This design was run with modified .lib files in place of the original ASAP7 PDK's. Gate delays, capacitances and power were changed (see the excerpt below), so these are not the results of the original ASAP7. The PDK's .lef, .gds and wire RC files are unchanged.

### config.mk
export PLATFORM = asap7
export DESIGN_NAME = uart_rx
export DESIGN_NICKNAME = d
export VERILOG_FILES = /design/src/rtl/uart_pkg.sv /design/src/rtl/sync_2ff.sv /design/src/rtl/uart_rx.sv
export SDC_FILE = /design/constraint.sdc
export NUM_CORES = 1
export LEC_CHECK = 0
export ABC_AREA = 1
export BUFFER_PORTS_ARGS = -buffer_cell BUFx4_ASAP7_75t_R
export CAP_MARGIN = 30
export CORE_UTILIZATION = 45
export CORNER = WC
export DETAILED_ROUTE_END_ITERATION = 10
export PLACE_DENSITY = 0.75
export SLEW_MARGIN = 20
export SYNTH_ARGS = -nofsm -noshare
export SYNTH_HDL_FRONTEND = slang
export SYNTH_SLANG_ARGS = --single-unit
export TNS_END_PERCENT = 20
export WC_NLDM_LIB_FILES = /design/modified/asap7sc7p5t_AO_RVT_SS_nldm_211120.lib /design/modified/asap7sc7p5t_INVBUF_RVT_SS_nldm_220122.lib /design/modified/asap7sc7p5t_OA_RVT_SS_nldm_211120.lib /design/modified/asap7sc7p5t_SIMPLE_RVT_SS_nldm_211120.lib /design/modified/asap7sc7p5t_SEQ_RVT_SS_nldm_220123.lib
### constraint.sdc
# times in ps, capacitances in fF
create_clock -name clk -period 400 [get_ports clk]
set_input_delay 20 -clock clk [delete_from_list [all_inputs] [get_ports clk]]
set_output_delay 20 -clock clk [all_outputs]
set_load 5 [all_outputs]
### src/rtl/uart_pkg.sv
// Shared UART definitions: receiver state encoding, default frame geometry
// and the line levels used by both receiver and the later transmitter.
package uart_pkg;

    localparam int unsigned UART_OVERSAMPLE = 16;
    localparam int unsigned UART_DATA_BITS  = 8;

    localparam logic LINE_IDLE_LVL  = 1'b1;
    localparam logic START_BIT_LVL  = 1'b0;
    localparam logic STOP_BIT_LVL   = 1'b1;

    typedef enum logic [2:0] {
        IDLE      = 3'd0,
        START     = 3'd1,
        DATA      = 3'd2,
        STOP      = 3'd3,
        WAIT_HIGH = 3'd4
    } rx_state_t;

endpackage : uart_pkg

### src/rtl/sync_2ff.sv
// Two-flop synchronizer for a single asynchronous input; both flops reset
// to RESET_VAL so an idle-high line never looks like an edge out of reset.
module sync_2ff #(
    parameter logic RESET_VAL = 1'b1
) (
    input  logic clk,
    input  logic rst_n,
    input  logic d_i,
    output logic q_o
);

    logic meta_q;
    logic sync_q;

    always_ff @(posedge clk or negedge rst_n) begin
        if (!rst_n) begin
            meta_q <= RESET_VAL;
            sync_q <= RESET_VAL;
        end else begin
            meta_q <= d_i;
            sync_q <= meta_q;
        end
    end

    assign q_o = sync_q;

endmodule : sync_2ff

### src/rtl/uart_rx.sv
// Oversampling UART receiver: start-bit validation at mid-bit, LSB-first data
// capture, stop-bit check with framing-error recovery after a held-low break.
module uart_rx
    import uart_pkg::*;
#(
    parameter int unsigned OVERSAMPLE = UART_OVERSAMPLE,
    parameter int unsigned DATA_BITS  = UART_DATA_BITS
) (
    input  logic                 clk,
    input  logic                 rst,
    input  logic                 sample_enable,
    input  logic                 rx,
    output logic [DATA_BITS-1:0] rx_data,
    output logic                 rx_valid,
    output logic                 frame_error,
    output logic                 busy
);

    localparam int unsigned TW = $clog2(OVERSAMPLE);
    localparam int unsigned BW = $clog2(DATA_BITS) + 1;

    localparam logic [TW-1:0] TICK_MID  = TW'(OVERSAMPLE / 2 - 1);
    localparam logic [TW-1:0] TICK_LAST = TW'(OVERSAMPLE - 1);
    localparam logic [BW-1:0] BIT_LAST  = BW'(DATA_BITS - 1);

    rx_state_t              state_q, state_d;
    logic [TW-1:0]          tick_q, tick_d;
    logic [BW-1:0]          bit_q, bit_d;
    logic [DATA_BITS-1:0]   shift_q, shift_d;
    logic [DATA_BITS-1:0]   data_q, data_d;
    logic                   valid_q, valid_d;
    logic                   ferr_q, ferr_d;
    logic                   busy_q, busy_d;
    logic                   rx_s;

    sync_2ff #(
        .RESET_VAL (LINE_IDLE_LVL)
    ) u_sync (
        .clk   (clk),
        .rst_n (rst),
        .d_i   (rx),
        .q_o   (rx_s)
    );

    always_ff @(posedge clk or negedge rst) begin
        if (!rst) begin
            state_q <= IDLE;
            tick_q  <= '0;
            bit_q   <= '0;
            shift_q <= '0;
            data_q  <= '0;
            valid_q <= 1'b0;
            ferr_q  <= 1'b0;
            busy_q  <= 1'b0;
        end else begin
            state_q <= state_d;
            tick_q  <= tick_d;
            bit_q   <= bit_d;
            shift_q <= shift_d;
            data_q  <= data_d;
            valid_q <= valid_d;
            ferr_q  <= ferr_d;
            busy_q  <= busy_d;
        end
    end

    // Everything advances only on oversample ticks; the pulse flags self-clear.
    always_comb begin
        state_d = state_q;
        tick_d  = tick_q;
        bit_d   = bit_q;
        shift_d = shift_q;
        data_d  = data_q;
        valid_d = 1'b0;
        ferr_d  = 1'b0;

        if (sample_enable) begin
            case (state_q)
                IDLE: begin
                    if (rx_s == START_BIT_LVL) begin
                        state_d = START;
                        tick_d  = '0;
                    end
                end
                START: begin
                    if (tick_q == TICK_MID) begin
                        tick_d = '0;
                        if (rx_s == START_BIT_LVL) begin
                            state_d = DATA;
                            bit_d   = '0;
                        end else begin
                            state_d = IDLE;
                        end
                    end else begin
                        tick_d = tick_q + TW'(1);
                    end
                end
                DATA: begin
                    if (tick_q == TICK_LAST) begin
                        shift_d = {rx_s, shift_q[DATA_BITS-1:1]};
                        tick_d  = '0;
                        bit_d   = bit_q + BW'(1);
                        if (bit_q == BIT_LAST) begin
                            state_d = STOP;
                        end
                    end else begin
                        tick_d = tick_q + TW'(1);
                    end
                end
                STOP: begin
                    if (tick_q == TICK_LAST) begin
                        tick_d = '0;
                        if (rx_s == STOP_BIT_LVL) begin
                            data_d  = shift_q;
                            valid_d = 1'b1;
                            state_d = IDLE;
                        end else begin
                            ferr_d  = 1'b1;
                            state_d = WAIT_HIGH;
                        end
                    end else begin
                        tick_d = tick_q + TW'(1);
                    end
                end
                WAIT_HIGH: begin
                    if (rx_s == LINE_IDLE_LVL) begin
                        state_d = IDLE;
                    end
                end
                default: begin
                    state_d = IDLE;
                    tick_d  = '0;
                end
            endcase
        end

        busy_d = (state_d != IDLE);
    end

    assign rx_data     = data_q;
    assign rx_valid    = valid_q;
    assign frame_error = ferr_q;
    assign busy        = busy_q;

endmodule : uart_rx

### asap7_excerpts/config.mk
# Excerpt of asap7/config.mk
# A value set with ?= is a default, which the design's own settings replace.
export DONT_USE_CELLS          = *x1p*_ASAP7* *xp*_ASAP7*
export DONT_USE_CELLS          += SDF* ICG*
export IO_PLACER_H             ?= M4
export IO_PLACER_V             ?= M5
export MIN_ROUTING_LAYER       ?= M2
export MIN_CLK_ROUTING_LAYER   ?= M4
export MAX_ROUTING_LAYER       ?= M7
### asap7_excerpts/tech.lef
# Excerpt of asap7/lef/asap7_tech_1x_201209.lef
LAYER M1
  TYPE ROUTING ;
  DIRECTION VERTICAL ;
  PITCH 0.036 ;
  WIDTH 0.018 ;
END M1
LAYER M2
  TYPE ROUTING ;
  DIRECTION HORIZONTAL ;
  WIDTH 0.018 ;
  PITCH 0.045 0.036 ;
END M2
LAYER M3
  TYPE ROUTING ;
  DIRECTION VERTICAL ;
  PITCH 0.036 ;
  WIDTH 0.018 ;
END M3
LAYER M4
  TYPE ROUTING ;
  DIRECTION HORIZONTAL ;
  PITCH 0.048 ;
  WIDTH 0.024 ;
END M4
LAYER M5
  TYPE ROUTING ;
  DIRECTION VERTICAL ;
  PITCH 0.048 ;
  WIDTH 0.024 ;
END M5
LAYER M6
  TYPE ROUTING ;
  DIRECTION HORIZONTAL ;
  PITCH 0.064 ;
  WIDTH 0.032 ;
END M6
LAYER M7
  TYPE ROUTING ;
  DIRECTION VERTICAL ;
  PITCH 0.064 ;
  WIDTH 0.032 ;
  TYPE ROUTING ;
  DIRECTION VERTICAL ;
END M7
# Excerpt of asap7/lef/asap7sc7p5t_28_R_1x_220121a.lef
SITE asap7sc7p5t
  CLASS CORE ;
  SIZE 0.054 BY 0.270 ;
END asap7sc7p5t
### asap7_excerpts/setRC.tcl
# Excerpt of asap7/setRC.tcl
# Resistance in kohm and capacitance in fF, per um of wire. Final timing uses extracted values instead.
set_layer_rc -layer M2 -resistance 4.62311E-02 -capacitance 1.84542E-01
set_layer_rc -layer M3 -resistance 3.63251E-02 -capacitance 1.53955E-01
set_layer_rc -layer M4 -resistance 2.03083E-02 -capacitance 1.89434E-01
set_layer_rc -layer M5 -resistance 1.93005E-02 -capacitance 1.71593E-01
set_layer_rc -layer M6 -resistance 1.18619E-02 -capacitance 1.76146E-01
set_layer_rc -layer M7 -resistance 1.25311E-02 -capacitance 1.47030E-01
set_wire_rc -signal -resistance 3.23151E-02 -capacitance 1.73323E-01
set_wire_rc -clock -resistance 5.13971E-02 -capacitance 1.44549E-01
### asap7_excerpts/modified/cells.lib
/* modified .lib (not the original values) */
/* An excerpt, not the whole library; the values are the modified ones that the flow read. Cells:
   for some kinds of gate, the type with the most total area after synthesis of the first run. Some
   cells of the worst setup path after layout of the first run are included. Some of that path's
   arcs have their delay table, with only the index points near the path's slews and loads. The
   other tables are samples, cut to their first index points. All files have the units and
   conditions of the first. Other cells, attributes and tables are omitted. */
/* /design/modified/asap7sc7p5t_AO_RVT_SS_nldm_211120.lib (modified) */
library (asap7sc7p5t_AO_RVT_SS_nldm_211120) {
  delay_model : table_lookup;
  capacitive_load_unit (1,ff);
  leakage_power_unit : "1pW";
  time_unit : "1ps";
  voltage_unit : "1V";
  nom_voltage : 0.63;
  lu_table_template (delay_template_7x7_x1) {
    variable_1 : input_net_transition;
    variable_2 : total_output_net_capacitance;
  }
  cell (AO21x1_ASAP7_75t_R) {
    area : 0.08748;
    leakage_power () {
      value : 2010.42;
    }
    pin (Y) {
      direction : output;
      function : "(A1 * A2) + (B)";
    }
    pin (A1) {
      direction : input;
      capacitance : 0.596827;
    }
    pin (A2) {
      direction : input;
      capacitance : 0.612772;
    }
    pin (B) {
      direction : input;
      capacitance : 0.613804;
    }
  }
  cell (AO21x2_ASAP7_75t_R) {
    area : 0.10206;
    pin (Y) {
      direction : output;
      function : "(A1 * A2) + (B)";
      timing () {
        related_pin : "A1";
        timing_sense : positive_unate;
        timing_type : combinational;
        cell_fall (delay_template_7x7_x1) {
          index_1 ("20, 40, 80");
          index_2 ("1.44, 2.88, 5.76");
          values ( \
            "31.976, 36.1371, 42.9318", \
            "36.9425, 41.221, 47.8146", \
            "45.3533, 49.6241, 56.5211" \
          );
        }
      }
    }
    pin (A1) {
      direction : input;
      capacitance : 0.597345;
    }
    pin (A2) {
      direction : input;
      capacitance : 0.614436;
    }
    pin (B) {
      direction : input;
      capacitance : 0.615134;
    }
  }
}
/* /design/modified/asap7sc7p5t_INVBUF_RVT_SS_nldm_220122.lib (modified) */
library (asap7sc7p5t_INVBUF_RVT_SS_nldm_211120) {
  lu_table_template (delay_template_7x7_x1) {
    variable_1 : input_net_transition;
    variable_2 : total_output_net_capacitance;
  }
  cell (BUFx6f_ASAP7_75t_R) {
    area : 0.1458;
    leakage_power () {
      value : 14144.3;
    }
    pin (Y) {
      direction : output;
      function : "A";
      timing () {
        related_pin : "A";
        timing_sense : positive_unate;
        timing_type : combinational;
        cell_rise (delay_template_7x7_x1) {
          index_1 ("5, 10, 20");
          index_2 ("2.88, 5.76");
          values ( \
            "17.6588, 20.9163", \
            "19.2944, 22.6074", \
            "22.4377, 25.668" \
          );
        }
      }
    }
    pin (A) {
      direction : input;
      capacitance : 1.4774;
    }
  }
  cell (INVx1_ASAP7_75t_R) {
    area : 0.04374;
    leakage_power () {
      value : 1287.03;
    }
    pin (Y) {
      direction : output;
      function : "!A";
    }
    pin (A) {
      direction : input;
      capacitance : 0.763971;
    }
  }
  cell (INVx2_ASAP7_75t_R) {
    area : 0.05832;
    pin (Y) {
      direction : output;
      function : "!A";
      timing () {
        related_pin : "A";
        timing_sense : negative_unate;
        timing_type : combinational;
        cell_rise (delay_template_7x7_x1) {
          index_1 ("20, 40, 80");
          index_2 ("1.44, 2.88");
          values ( \
            "20.202, 27.1442", \
            "26.7453, 36.4601", \
            "35.3322, 48.7911" \
          );
        }
        cell_fall (delay_template_7x7_x1) {
          index_1 ("40, 80");
          index_2 ("2.88, 5.76, 11.52");
          values ( \
            "31.9656, 44.1141, 63.7407", \
            "43.7233, 60.6291, 85.1788" \
          );
        }
      }
    }
    pin (A) {
      direction : input;
      capacitance : 1.46436;
    }
  }
}
/* /design/modified/asap7sc7p5t_OA_RVT_SS_nldm_211120.lib (modified) */
library (asap7sc7p5t_OA_RVT_SS_nldm_211120) {
  lu_table_template (delay_template_7x7_x1) {
    variable_1 : input_net_transition;
    variable_2 : total_output_net_capacitance;
  }
  power_lut_template (power_template_7x7_x1) {
    variable_1 : input_transition_time;
    variable_2 : total_output_net_capacitance;
  }
  cell (OAI21x1_ASAP7_75t_R) {
    area : 0.11664;
    leakage_power () {
      value : 4200.26;
    }
    pin (Y) {
      direction : output;
      function : "(!A1 * !A2) + (!B)";
      timing () {
        related_pin : "A1";
        timing_sense : negative_unate;
        timing_type : combinational;
        cell_rise (delay_template_7x7_x1) {
          index_1 ("5, 10, 20");
          index_2 ("0.72, 1.44");
          values ( \
            "14.0543, 18.4031", \
            "15.3663, 19.6945", \
            "18.18, 22.5191" \
          );
        }
      }
      internal_power () {
        related_pin : "B";
        when : "(!A1 * A2)";
        rise_power (power_template_7x7_x1) {
          index_1 ("5, 10");
          index_2 ("0.72, 1.44");
          values ( \
            "0.320185, 0.324191", \
            "0.314494, 0.318491" \
          );
        }
      }
    }
    pin (A1) {
      direction : input;
      capacitance : 0.884286;
    }
    pin (A2) {
      direction : input;
      capacitance : 0.751956;
    }
    pin (B) {
      direction : input;
      capacitance : 1.0041;
    }
  }
}
/* /design/modified/asap7sc7p5t_SIMPLE_RVT_SS_nldm_211120.lib (modified) */
library (asap7sc7p5t_SIMPLE_RVT_SS_nldm_211120) {
  lu_table_template (delay_template_7x7_x1) {
    variable_1 : input_net_transition;
    variable_2 : total_output_net_capacitance;
  }
  power_lut_template (power_template_7x7_x1) {
    variable_1 : input_transition_time;
    variable_2 : total_output_net_capacitance;
  }
  cell (AND2x2_ASAP7_75t_R) {
    area : 0.08748;
    leakage_power () {
      value : 2732.74;
    }
    pin (Y) {
      direction : output;
      function : "(A * B)";
      internal_power () {
        related_pin : "B";
        rise_power (power_template_7x7_x1) {
          index_1 ("5, 10");
          index_2 ("1.44, 2.88");
          values ( \
            "0.102748, 0.107225", \
            "0.101491, 0.105671" \
          );
        }
      }
    }
    pin (A) {
      direction : input;
      capacitance : 0.465396;
    }
    pin (B) {
      direction : input;
      capacitance : 0.510004;
    }
  }
  cell (AND3x2_ASAP7_75t_R) {
    area : 0.10206;
    pin (Y) {
      direction : output;
      function : "(A * B * C)";
      timing () {
        related_pin : "A";
        timing_sense : positive_unate;
        timing_type : combinational;
        cell_rise (delay_template_7x7_x1) {
          index_1 ("40, 80");
          index_2 ("5.76, 11.52, 23.04");
          values ( \
            "49.8517, 64.3798, 92.0841", \
            "58.0239, 72.5888, 100.337" \
          );
        }
      }
    }
    pin (A) {
      direction : input;
      capacitance : 0.569991;
    }
    pin (B) {
      direction : input;
      capacitance : 0.529861;
    }
    pin (C) {
      direction : input;
      capacitance : 0.563911;
    }
  }
  cell (NAND2x1_ASAP7_75t_R) {
    area : 0.08748;
    leakage_power () {
      value : 2529.35;
    }
    pin (Y) {
      direction : output;
      function : "(!A) + (!B)";
      timing () {
        related_pin : "A";
        timing_sense : negative_unate;
        timing_type : combinational;
        cell_rise (delay_template_7x7_x1) {
          index_1 ("5, 10, 20");
          index_2 ("0.72, 1.44");
          values ( \
            "13.8885, 18.2924", \
            "15.414, 19.8557", \
            "18.6964, 23.1111" \
          );
        }
      }
    }
    pin (A) {
      direction : input;
      capacitance : 0.980393;
    }
    pin (B) {
      direction : input;
      capacitance : 0.979911;
    }
  }
  cell (NOR2x1_ASAP7_75t_R) {
    area : 0.08748;
    leakage_power () {
      value : 2353.4;
    }
    pin (Y) {
      direction : output;
      function : "(!A * !B)";
      timing () {
        related_pin : "A";
        timing_sense : negative_unate;
        timing_type : combinational;
        cell_rise (delay_template_7x7_x1) {
          index_1 ("5, 10, 20");
          index_2 ("0.72, 1.44, 2.88");
          values ( \
            "16.1759, 21.57, 32.2405", \
            "18.0691, 23.5032, 34.2176", \
            "21.3466, 26.8213, 37.6008" \
          );
        }
      }
    }
    pin (A) {
      direction : input;
      capacitance : 1.14705;
    }
    pin (B) {
      direction : input;
      capacitance : 1.1659;
    }
  }
  cell (TIEHIx1_ASAP7_75t_R) {
    area : 0.04374;
    leakage_power () {
      value : 2.55046;
    }
    pin (H) {
      direction : output;
      function : "1";
    }
  }
}
/* /design/modified/asap7sc7p5t_SEQ_RVT_SS_nldm_220123.lib (modified) */
library (asap7sc7p5t_SEQ_RVT_SS_nldm_220123) {
  lu_table_template (delay_template_7x7) {
    variable_1 : input_net_transition;
    variable_2 : total_output_net_capacitance;
  }
  power_lut_template (passive_power_template_7x1) {
    variable_1 : input_transition_time;
  }
  cell (DFFASRHQNx1_ASAP7_75t_R) {
    area : 0.37908;
    leakage_power () {
      value : 8769.61;
    }
    pin (QN) {
      direction : output;
      function : "IQN";
      timing () {
        related_pin : "CLK";
        timing_sense : non_unate;
        timing_type : rising_edge;
        cell_fall (delay_template_7x7) {
          index_1 ("40, 80");
          index_2 ("2.88, 5.76");
          values ( \
            "86.0968, 101.29", \
            "94.276, 109.484" \
          );
        }
      }
    }
    pin (CLK) {
      direction : input;
      capacitance : 0.460021;
      internal_power () {
        when : "(!D * !RESETN * !SETN * !QN)";
        rise_power (passive_power_template_7x1) {
          index_1 ("5, 10");
          values ( \
            "0.231372, 0.229659" \
          );
        }
      }
    }
    pin (D) {
      direction : input;
      capacitance : 0.55948;
    }
    pin (RESETN) {
      direction : input;
      capacitance : 0.746267;
    }
    pin (SETN) {
      direction : input;
      capacitance : 1.08799;
    }
    ff (IQN,IQNN) {
      clear : "!SETN";
      clocked_on : "CLK";
      next_state : "!D";
      preset : "!RESETN";
    }
  }
}
Results with the modified .lib:
# Cells and area after synthesis of the first run, for the excerpt's cell types

Instances and area:

| library cell                  | number | total area (µm²) |
|---|---|---|
| DFFASRHQNx1                   | 32     | 12.131 |
| OAI21x1                       | 14     | 1.633 |
| AND2x2                        | 17     | 1.487 |
| AO21x1                        | 17     | 1.487 |
| INVx1                         | 32     | 1.400 |
| AO21x2                        | 8      | 0.816 |
| NAND2x1                       | 8      | 0.700 |
| NOR2x1                        | 4      | 0.350 |
| BUFx6f                        | 2      | 0.292 |
| INVx2                         | 5      | 0.292 |
| AND3x2                        | 1      | 0.102 |
| TIEHIx1                       | 1      | 0.044 |
| types not in the excerpt (10) | 36     | 3.718 |
| total                         | 177    | 24.451 |

# Worst setup path after layout of the first run, arc by arc

Extracted parasitics: loads include the wires, and delays are computed at the effective capacitance, not at the whole load.

Kind: register to register
Clock arrival at the launching flip-flop: 68.2 ps

Arcs:

| library cell | pins      | edge in and out | input wire delay (ps) | input transition (ps) | output load (fF) | cell delay (ps) | output arrival (ps) |
|---|---|---|---|---|---|---|---|
| DFFASRHQNx1  | CLK -> QN | rise -> fall    | 0.0                   | 43.0                  | 5.45             | 99.9            | 168.1 |
| INVx2        | A -> Y    | fall -> rise    | 0.7                   | 64.3                  | 1.79             | 34.8            | 203.6 |
| AND3x2       | A -> Y    | rise -> rise    | 0.1                   | 42.1                  | 7.51             | 54.3            | 258.0 |
| AND4x2       | B -> Y    | rise -> rise    | 0.3                   | 49.6                  | 11.18            | 73.1            | 331.4 |
| INVx2        | A -> Y    | rise -> fall    | 1.0                   | 72.0                  | 4.80             | 51.6            | 384.0 |
| AO21x2       | A1 -> Y   | fall -> fall    | 0.4                   | 60.7                  | 0.59             | 38.8            | 423.1 |

Arrival time: 423.2 ps
Required time: 463.9 ps
Setup slack: 40.8 ps

Results with the modified .lib:
==> results of run 1 <==
==> routing by layer <==
| metal | up-vias | global-route usage, % | part of all wire, % |
|---|---|---|---|
| M3 | 84 | 11.2 | 50 |
| M1 | 641 | - | - |
| M5 | 0 | 1.96 | 2.4 |
| M4 | 15 | 2.39 | 11 |
| M7 | - | 0 | 0 |
| M2 | 877 | 12.6 | 36 |
| M6 | 0 | 0 | 0 |
==> final cells by class <==
type | instances | area [sq um] | share of cell area (%)
inverter | 37 | 1.69 | 5.74
sequential | 32 | 12.1 | 41.2
clock inverter | 3 | 0.204 | 0.693
clock buffer | 5 | 0.365 | 1.24
tap | 54 | 1.57 | 5.35
tie | 32 | 1.40 | 4.75
timing repair buffer | 22 | 2.01 | 6.83
multi-input combinational | 102 | 10.1 | 34.2
==> layout by cell type, fill, tap and decap left out, types with 2 or more instances in the layout <==
cell / instances
AND2x2_ASAP7_75t_R: 17
AND3x1_ASAP7_75t_R: 17
AND4x1_ASAP7_75t_R: 2
AO21x1_ASAP7_75t_R: 17
AO21x2_ASAP7_75t_R: 8
AOI21x1_ASAP7_75t_R: 6
BUFx2_ASAP7_75t_R: 13
BUFx4_ASAP7_75t_R: 14
DFFASRHQNx1_ASAP7_75t_R: 32
INVx1_ASAP7_75t_R: 32
INVx2_ASAP7_75t_R: 6
INVx3_ASAP7_75t_R: 2
NAND2x1_ASAP7_75t_R: 8
NAND3x1_ASAP7_75t_R: 3
NOR2x1_ASAP7_75t_R: 4
OAI21x1_ASAP7_75t_R: 14
TIEHIx1_ASAP7_75t_R: 32
==> worst max-delay path, cell delays in order, from the launching register on <==
cell and delay, ps:
DFFASRHQNx1_ASAP7_75t_R 100, INVx2_ASAP7_75t_R 35, AND3x2_ASAP7_75t_R 54, AND4x2_ASAP7_75t_R 73
INVx2_ASAP7_75t_R 52, AO21x2_ASAP7_75t_R 39
==> how the worst max path moves through the flow <==
| stage | start | endpoint | depth (start not counted) |
|---|---|---|---|
| after floorplan | state_q[1] | bit_q[0] | 7 |
| after global placement | state_q[1] | shift_q[6] | 5 |
| after detailed placement | state_q[1] | shift_q[4] | 5 |
| after CTS | state_q[1] | shift_q[1] | 5 |
| after global routing | state_q[1] | shift_q[1] | 5 |
| final | state_q[1] | shift_q[1] | 5 |
==> kinds of logic (layout without fill, tap and decap cells) <==
logic type / after synthesis / after routing / synth area share [%]
other: 1 / 32 / 0.179
DFF: 32 / 32 / 49.6
AOI/OAI and AO/OA: 47 / 47 / 19.9
and+or+nand+nor: 55 / 55 / 21.3
buffers and inverters: 42 / 67 / 9.00
==> sequential cells by signal, summed over array words and instances (netlist names) <==
name           count
shift_q            8
state_q            3
tick_q             4
rx_valid           1
frame_error        1
u_sync.q_o         1
bit_q              4
u_sync.meta_q      1
rx_data            8
busy               1
==> power groups by stage <==
stage	registers (uW)	logic, uW	clock network [uW]
4_1_cts	79.9	69.3	43.3
3_5_place_dp	81.7	67.8	0
5_1_grt	80.5	73.3	45.5
3_3_place_gp	81.4	67.5	0
6_report	79.9	69.4	42.4
2_1_floorplan	80.6	63.4	0
==> timing repair <==
action                     in CTS  in global routing
hold buffers                    7                  1
hold endpoints to repair       33                  1
resized for setup               0                  0
setup endpoints to repair       0                  0
==> stage by stage <==
step / instance area [sq um] / setup WS [ps] / instances
3_3_place_gp: 28.3 / 52.0 / 271
5_1_grt: 29.5 / 30.1 / 287
6_report: 29.5 / 40.8 / 287
2_1_floorplan: 25.8 / 74.6 / 208
4_1_cts: 29.4 / 40.1 / 286
3_5_place_dp: 28.3 / 47.6 / 271
==> results, run 1 <==
- The path with the worst hold slack has its endpoint at state_q[2].
- The hold-critical path depth is 3.
- The sum of internal, switching and leakage power is around 190 uW.
- The remaining routing DRC violations is 0.
- The power per cell area is around 6500 nW/um^2.
- The tightest min-delay check is of the in -> reg type.
- Relative to the synthesized area, the layout overhead comes to 20.5%.
- TritonCTS built the clock tree.
- After detailed routing, the average wire length per cell comes to between 1 and 1.5 um.
- The clock latency of the later-clocked register in the worst-skew pair is 69 ps.
- In the synthesized netlist, the number of instances is ~180.
- The async set or reset register ratio after synthesis is 100%.
- The die covers ~88 sq um.
- Global routing finished with a remaining overflow of 0.
- The cell row count is 27.
- Summed over all failing endpoints, the final setup total negative slack is 0 ps.
- For this design the static power due to leakage is ~0.57 uW.
- In this run the biggest area consumer among cell types represents 49.6% of the synthesized area.
- The top cell type by total area after synthesis is DFFASRHQNx1_ASAP7_75t_R.
- Of all nets on the critical path, the largest fanout is 12.
- At the end of routability-driven placement, the weighted congestion stood at between 0.4 and 0.5.
- The kind of critical path is reg -> reg.
- The arrival time at the worst endpoint is approximately 420 ps.
- The worst register-to-register path has a setup slack of 41 ps.
- The count of maximum capacitance violations is 0.
- The clock buffer count from CTS is 5.
- The commonest cells after synthesis are 32 x DFFASRHQNx1_ASAP7_75t_R, 32 x INVx1_ASAP7_75t_R, 17 x AND2x2_ASAP7_75t_R, 17 x AND3x1_ASAP7_75t_R, 17 x AO21x1_ASAP7_75t_R.
- For this run, the number of Yosys warnings is 1.
- The count of antenna diodes in the layout is 0.
- The overall routed net length is 371 um.
- The register bit count reported by yosys is 32.
- Summed over all nets, the half-perimeter wirelength after detailed placement is around 270 um.
- In the post-synthesis netlist, the biggest area contributors are DFFASRHQNx1_ASAP7_75t_R 50%, OAI21x1_ASAP7_75t_R 6.7%, AND2x2_ASAP7_75t_R 6.1%.
- The pin count of the biggest net entering global routing is 31.
- Summed over all nets, wire length on M4 after detailed routing comes to ~41 um.
- The final hold violation count is 0.
- Wire segments on M3 add up to approximately 190 um in the final route.
- Clock skew on the completed layout was measured at approximately 7.1 ps.
- In this run the post-CTS setup repair buffer count came out at 0.
- The number of iterations in the first detailed-routing pass is 2.
- In this run, the number of DRC markers left after iteration 0 of detailed routing was 32.
- For the pin with the worst max-slew slack, the measured transition is around 180 ps.
- The relative contribution of sequential cells to total power is between 40% and 50%.
- STA classifies the critical path startpoint as a register.
- Counting cells, the worst reg-to-reg path comes to 5.
- The count of pins on the block boundary is 15.
- The number of max-slew violations in the final report came to 0.
- The number of nets in the final layout is between 200 and 250.
- The clock network fraction of design power is ~22%.
- The post-layout minimum cycle time is 359 ps.
- The final antenna-violating net count is 0.
- The worst register-to-register path ends at shift_q[1].
- The number of global-route vias before repair is 1469.
- For this design, the sink count on the clock tree is 32.
- The starting utilization of the core area is a little under half.
- Setup repair after global routing left no endpoint under its margin.
- The predominant post-synthesis flop cell is DFFASRHQNx1_ASAP7_75t_R.
- In this run the deepest clock path goes through 2 buffers.
- From bottom edge to top edge, the die measures ~9.4 um.
- For this run, the total global-route usage over all layers was measured as 5.74%.
- Synthesis instantiated 22 different standard cells from the library.
- The clock input transition at the sequential cells of the worst setup and hold paths is about 43 ps.
- The startpoint of the lowest-slack register-to-register path is state_q[1].
- The worst hold path begins at sample_enable.
- The setup-violating endpoint count in the final report is 0.
- Cells with a size suffix above 1 make up approximately 28% of the layout.
- The post-route M2 wirelength is around 130 um.
- For this run, the register share of the synthesized area comes to 49.6%.
- Buffers placed on the I/O ports in this run total 14.
- The wire length of the first global-routing pass is about 630 um.
- The internal power of the cells totals 108 uW.
- The worst-case IR drop observed on VDD is 1970 uV.
- The via total after detailed routing is between 1.5k and 2k.
- The part of the total power dissipated in combinational logic is a little over a third.
- Derived from the worst setup path, the maximum achievable clock frequency is around 2.8 GHz.
- The run finished with clean final reports.
- The region available for standard cell placement spans about 54 sq um.
- The switching power of the nets is 83.2 uW.
- The sort of element at the end of the critical path is a register.
- The switching share of power is between 40% and 50%.
- The cell area after technology mapping is around 24 sq um.
- The final core area utilization is between 50% and 60%.
- The detail-routed via count per cell is between 5 and 6.
- The number of filler cells placed in the layout is 307.
- The buffer cell driving the clock tree root is BUFx2_ASAP7_75t_R.
- The horizontal die dimension is 9.37 um.
- The number of levels the H-tree was split into is 2.
- A synthesized cell averages 0.138 sq um.
- Data on the critical path is required at its endpoint by between 400 and 500 ps.
- On the final layout, the worst hold slack is around 5.4 ps.
- The ratio of final minimum period to clock period is 89.8%.
- Headroom to the max-slew limit came out at approximately 45%.
(Power assumes the default switching activity.)
==> run 2, diff against run 1 <==
Settings changed: SYNTH_HIERARCHICAL set to 1, SYNTH_MINIMUM_KEEP_SIZE set to 0.
Results with the modified .lib:
==> results, run 2 <==
- The timing-limited maximum frequency is around 2.9 GHz.
- The HPWL after detailed placement is approximately 280 um.
- The clock input transition at the sequential cells of the worst setup and hold paths is between 30 and 40 ps.
- The initial utilization of the core area, before any placement, comes to 46.9%.
- The largest fanout on the critical path is 11.
- The worst setup path is of the reg -> reg kind.
- Once detail routing completed, the nets flagged for antenna violations numbered 0.
- The part of the total power dissipated in combinational logic is a little under half.
- The mean instance size in the synthesized netlist is around 0.14 sq um.
- The total of buffers placed on input and output ports is 14.
- The count of maximum capacitance violations is 0.
- The cell row count is 27.
- In this run the worst hold path is classified as in -> async.
- After detailed routing, the number of remaining DRC violations is 0.
- By area the synthesized netlist is led by DFFASRHQNx1_ASAP7_75t_R 47%, OAI21x1_ASAP7_75t_R 8.2%, AO21x1_ASAP7_75t_R 6.5%.
- The post-layout minimum cycle time is between 300 and 400 ps.
- The switching power of the nets is between 150 and 200 uW.
- 0 antenna diodes ended up in the layout.
- In the synthesized netlist the dominant register cell turns out to be DFFASRHQNx1_ASAP7_75t_R.
- The leakage power figure is between 0.5 and 0.6 uW.
- Pin placement for this block handled 15 I/O pins.
- The horizontal die dimension is 9.56 um.
- Setup repair after global routing left no endpoint under its margin.
- The remaining global-route overflow is 0.
- In this run the tightest slew margin relative to its limit is between 40% and 50%.
- The final cell count without fillers is approximately 290.
- The core region is ~55 sq um.
- Summed over its instances, the top area cell type makes up a little under half of the synthesized netlist area.
- The library cells used most frequently in the layout, excluding fill and tap cells, are 32 x DFFASRHQNx1_ASAP7_75t_R, 32 x TIEHIx1_ASAP7_75t_R, 24 x INVx1_ASAP7_75t_R.
- The first global-routing pass estimated roughly 650 um of wire.
- TritonCTS built the clock tree.
- The top cell type by total area after synthesis is DFFASRHQNx1_ASAP7_75t_R.
- Summed over all nets, wire length on M4 after detailed routing comes to between 30 and 40 um.
- The via total after detailed routing is 1607.
- The sum of internal, switching and leakage power is approximately 380 uW.
- The most common cell in the synthesized netlist is DFFASRHQNx1_ASAP7_75t_R.
- The area added between synthesis and finish is 19.4%.
- Walking the worst path, the cells encountered are INVx3 > AND3x1 > NAND2x1 > NAND2x1 > OAI21x1 > OAI21x1.
- The tree built by TritonCTS fans out to 32 sinks.
- The register bit count reported by yosys is 32.
- After synthesis, the share of flip-flops with an asynchronous set or reset is 100%.
- Power spread over the standard cell area amounts to ~12000 nW/um^2.
- The number of iterations in the first detailed-routing pass is 3.
- The number of cells produced by synthesis is ~180.
- The number of gates resized after CTS was 0.
- STA classifies the critical path startpoint as a register.
- In this run, distinct cell masters in the synthesized netlist total 28.
- The clock network fraction of design power is around 13%.
- The clock tree synthesis step divided the H-tree into 2 levels.
- Entering global routing, the biggest net connects 31 pins.
- At the later pin of the worst-skew pair, clock insertion delay measures between 60 and 70 ps.
- The critical-path cell with the highest stage delay is DFFASRHQNx1_ASAP7_75t_R.
- The post-route M2 wirelength is between 100 and 150 um.
- STA puts the critical path data required time at 445 ps.
- The number of max-slew violations in the final report is 0.
- The routability congestion estimate is a little under 0.5.
- The worst setup path is captured at a register.
- The average wire per cell in the routed design is 1.29 um.
- The worst-case vdd ir drop is 2810 uV.
- The uppermost layer routed is M5.
- The proportion of layout cells with a drive suffix above 1 is about a quarter.
- The overall die area is 91.3 sq um.
- After detailed routing, the number of vias per cell comes to 5.56.
- The post-placement setup slack is 63.5 ps.
- The number of global-route vias before repair is ~1.6k.
- The minimum setup slack in the final design is 55.5 ps.
- Hold timing on the final database bottoms out at a slack of between 4 and 5 ps.
- Summed over all layers, the routed wires come to 372 um.
- The number of nets in the final layout is 238.
- The internal power is between 200 and 250 uW.
- For this run, the slowest stage of the critical path takes 100 ps.
- The clock buffer count from CTS is 5.
- Yosys printed 33 warnings.
- The cell area that synthesis handed to floorplanning was between 20 and 30 sq um.
- The ratio of final minimum period to clock period is a little under nine tenths.
- The longest clock path from root to sink contains 2 buffers.
- At the pin with the least slew margin, the transition time is about 180 ps.
- The relative contribution of sequential cells to total power is approximately two fifths.
- The height of the chip is between 9 and 10 um.
- The initial DRC count is 30.
- Global routing used roughly 5.6% of the available tracks across all layers.
- The routed design uses between 150 and 200 um of M3 wire.
- The setup-violating endpoint count in the final report is 0.
- Once placement completed, the tool counted placed cells totaling 274.
- Net switching is between 40% and 50% of the power.
- The final worst clock skew is just under 6 ps.
- The share of synthesized area occupied by flip-flops and latches is a little under half.
- The arrival time at the worst endpoint is 389 ps.
- The tree is rooted in a BUFx2_ASAP7_75t_R.
- The final hold violation count is 0.
- The flow ran to the end, and the final reports show no timing, DRC or antenna violations.
- Ranked by instance count, the synthesized netlist is headed by 32 x DFFASRHQNx1_ASAP7_75t_R, 24 x INVx1_ASAP7_75t_R, 19 x AO21x1_ASAP7_75t_R, 18 x OAI21x1_ASAP7_75t_R, 15 x NAND2x1_ASAP7_75t_R.
- The setup total negative slack is 0 ps.
==> run 2: kinds of logic after synthesis <==
kind of cell           after synthesis  share of synthesized area [%]
DFF                                 32                           47.2
AOI/OAI and AO/OA                   53                           21.6
other                                2                          0.341
and+or+nand+nor                     59                           22.8
buffers and inverters               33                           8.12
==> run 2: final timing paths <==
kind | start | end | slack (ps) | depth (start not counted)
hold reg to reg | u_sync/meta_q | u_sync/q_o | 60 | 1
max in group asynchronous | rst | state_q[0] | 270 | 5
setup / recovery | state_q[1] | bit_q[1] | 55 | 6
setup reg to reg | state_q[1] | bit_q[1] | 55 | 6
min in group clk | rx | u_sync/meta_q | 7 | 3
hold / removal | rst | u_sync/meta_q | 5 | 4
==> run 2: power groups by stage <==
stage | Combinational [uW] | Clock [uW] | Sequential (uW)
global placement | 178 | 0 | 157
global route | 189 | 52.4 | 157
CTS | 181 | 50.1 | 155
detailed placement | 179 | 0 | 157
finish | 179 | 49.1 | 155
floorplan | 149 | 0 | 153
==> run 2: stage by stage <==
| step | util, % | area [sq um] |
|---|---|---|
| finish | 56.0 | 30.7 |
| global route | 56.0 | 30.7 |
| CTS | 56.0 | 30.7 |
| detailed placement | 53.9 | 29.5 |
| global placement | 53.9 | 29.5 |
| floorplan | - | 27.0 |
==> run 2: worst max-delay path, delay by kind of cell (launching register included) <==
family	cells	cell delay (ps)
compound gates	2	35
simple gates	3	153
buf+inv	1	33
flops	1	100
==> run 2: what timing repair did <==
action | 4_1_cts | 5_1_grt
setup buffers | 0 | 0
hold buffers | 7 | 0
endpoints found under the setup margin | 0 | 0
hold endpoints to repair | 34 | 0
==> run 2: layout make-up <==
type | count | area (sq um)
fillers | 303 | 24.1
flip-flops and latches | 32 | 12.1
multi-input cells | 112 | 11.4
repair buffers | 22 | 2.01
well taps | 54 | 1.57
inverters | 29 | 1.47
tie cells | 32 | 1.40
clock buffers | 8 | 0.685
==> run 2: routing by layer <==
| layer | up-vias | track usage (%) |
|---|---|---|
| M7 | - | 0 |
| M6 | 0 | 0 |
| M5 | 0 | 1.63 |
| M4 | 9 | 2.34 |
| M3 | 59 | 11.6 |
| M2 | 887 | 11.9 |
| M1 | 652 | - |
==> run 3, diff against run 2 <==
Settings changed: GPL_TIMING_DRIVEN set to 0.
Results with the modified .lib:
==> results, run 3 (synthesis gave the netlist of run 2 again) <==
- The flow ran to the end, and the final reports show no timing, DRC or antenna violations.
- The first TritonRoute pass finished after 3 iterations.
- The worst setup path is of the reg -> reg kind.
- The timing-limited maximum frequency is slightly below 3 GHz.
- For this configuration, the core starts out at a cell density of between 40 and 50%.
- The data required time at the worst endpoint is roughly 440 ps.
- The sort of element at the end of the critical path is a register.
- The height of the chip is 9.56 um.
- The number of global-route vias before repair was 1545.
- After detailed routing, the total wire length is between 300 and 400 um.
- The average wire per cell in the routed design is roughly 1.3 um.
- In this run the tightest slew margin relative to its limit is between 40% and 50%.
- Fill cells in the final layout number between 200 and 300.
- The final hold violation count is 0.
- Summed over all cells, the static leakage comes to around 0.6 uW.
- Entering global routing, the biggest net connects 31 pins.
- In this design, the stage delay of the slowest critical-path cell is 101 ps.
- In this run the horizontal extent of the chip is about 9.6 um.
- TritonCTS built the clock tree.
- Across the run, the number of max-cap violations was 0.
- The critical path goes through INVx3 > AND3x1 > BUFx3 > NAND2x1 > NAND2x1 > OAI21x1 > OAI21x1.
- The overall die area is just over 90 sq um.
- The top cell family by delay on the critical path is simple AND/OR/NAND/NOR gates.
- Counting cells, the worst reg-to-reg path comes to 7.
- The clock input transition at the sequential cells of the worst setup and hold paths is about 40 ps.
- Counting along the longest clock path gives a buffer depth of 2.
- The number of buffers and inverters on the critical path is 2.
- The startpoint identified for the worst register-to-register timing path is state_q[1].
- The largest fanout on the critical path is 10.
- The wire-length estimate of the detail-placed layout is 280 um.
- The H-tree was split into 2 levels.
- The reg-to-reg setup timing slack is 58 ps.
- The count of nets left with antenna violations once routing finished came out at 0.
- The remaining global-route overflow is 0.
- The congestion estimate from routability-driven global placement came to a little under 0.5.
- The via total after detailed routing is approximately 1.7k.
- The tree is rooted in a BUFx2_ASAP7_75t_R.
- The total of buffers placed on input and output ports is 14.
- The worst-case vdd ir drop is around 2500 uV.
- For this run, the post-layout net count is approximately 240.
- Setup repair after global routing left no endpoint under its margin.
- The wire length of the first global-routing pass is between 600 and 700 um.
- The critical path starts at state_q[1].
- Final hold analysis gives a worst-case slack of just under 6 ps.
- Row generation in the floorplan step produced 27 rows.
- The worst-margin pin slew is roughly 180 ps.
- In the final layout, the share of cells above drive strength 1 is approximately 27%.
- The worst setup path is launched from a register.
- The number of max-slew violations in the final report came to 0.
- The final worst clock skew is between 6 and 7 ps.
- The setup-violating endpoint count in the final report is 0.
- In the routed layout, each cell is associated on average with a via count of 5.65.
- The worst register-to-register path ends at bit_q[1].
- The arrival time at the worst endpoint is 387 ps.
- Summed over all failing endpoints, the final setup total negative slack is 0 ps.
- The area added between synthesis and finish is 21.5%.
- The min-delay analysis places its worst path in the category in -> async.
- The number of setup buffers added after CTS is 0.
- The slowest stage of the critical path is the DFFASRHQNx1_ASAP7_75t_R cell.
- The floorplan core area is approximately 55 sq um.
- The remaining routing DRC violations is 0.
- The initial DRC count is just over 50.
- Counting the buffers created by CTS gives 5.
- The clock latency of the later-clocked register in the worst-skew pair is 67 ps.
- Pin placement for this block handled 15 I/O pins.
- The repair_antennas step left the layout with diodes totalling 0.
- The post-layout minimum cycle time is 342 ps.
- In this run the power density over the cells is 12400 nW/um^2.
- The tree built by TritonCTS fans out to 32 sinks.
- In the global route stage, overall resource usage came out at 5.75%.
- The library cells used most frequently in the layout, excluding fill and tap cells, are 32 x DFFASRHQNx1_ASAP7_75t_R, 32 x TIEHIx1_ASAP7_75t_R, 24 x INVx1_ASAP7_75t_R.
- Of the available clock period, the critical path in the final layout requires a little under nine tenths.
## run 3: cell types whose count changed in the layout (fill, tap and decap cells not counted), sizes merged
| cell | delta |
|---|---|
| BUF | +3 |
## run 3: power by group
| part | switching [uW] | internal (uW) | leakage (uW) | total, uW |
|---|---|---|---|---|
| clock | 25.4 | 23.7 | 0.0248 | 49.1 |
| combinational | 106 | 76.2 | 0.424 | 183 |
| sequential | 32.0 | 122 | 0.168 | 154 |
| total | 164 | 222 | 0.617 | 386 |
## run 3: layout make-up
cell class | count | area [sq um] | share of cell area [%]
inverters | 29 | 1.47 | 4.72
flip-flops and latches | 32 | 12.1 | 38.9
multi-input cells | 112 | 11.4 | 36.5
well taps | 54 | 1.57 | 5.05
plain buffers | 4 | 0.612 | 1.96
clock buffers | 8 | 0.685 | 2.20
tie cells | 32 | 1.40 | 4.49
repair buffers | 21 | 1.94 | 6.21
## run 3: through the flow
step           std cells  worst slack, ps  util [%]  area, sq um  total power [uW]
5_1_grt              292             48.6      57.0         31.2               401
2_1_floorplan        209             84.5         -         27.0               302
3_5_place_dp         277             65.7      54.8         30.0               339
3_3_place_gp         277             67.7      54.8         30.0               337
6_report             292             58.3      57.0         31.2               386
4_1_cts              292             59.5      57.0         31.2               389
## run 3: worst reg2reg max path, delay by kind of cell (launching register included)
kind / cells / stage delay [ps]
AOI/OAI and AO/OA: 2 / 36
buffers and inverters: 2 / 75
DFF: 1 / 101
and+or+nand+nor: 3 / 107
## run 3: per-layer routing
layer | global-route usage [%] | wire length, um | up-vias
M7 | 0 | 0 | -
M1 | - | - | 658
M4 | 2.48 | 37 | 9
M2 | 12.3 | 142 | 921
M5 | 1.78 | 8 | 0
M6 | 0 | 0 | 0
M3 | 11.6 | 195 | 62
## run 3: what timing repair did
item / in CTS / in global routing
hold buffers: 7 / 0
hold endpoints to repair: 34 / 0
gates resized for setup: 0 / 0
endpoints found under the setup margin: 0 / 0
## run 3: how the worst max path moves through the flow
stage | end | slack [ps] | depth (start not counted)
after floorplan | bit_q[1] | 84 | 7
after global placement | bit_q[1] | 68 | 7
after detailed placement | bit_q[1] | 66 | 7
after CTS | bit_q[1] | 59 | 7
after global routing | bit_q[1] | 49 | 7
final | bit_q[1] | 58 | 7
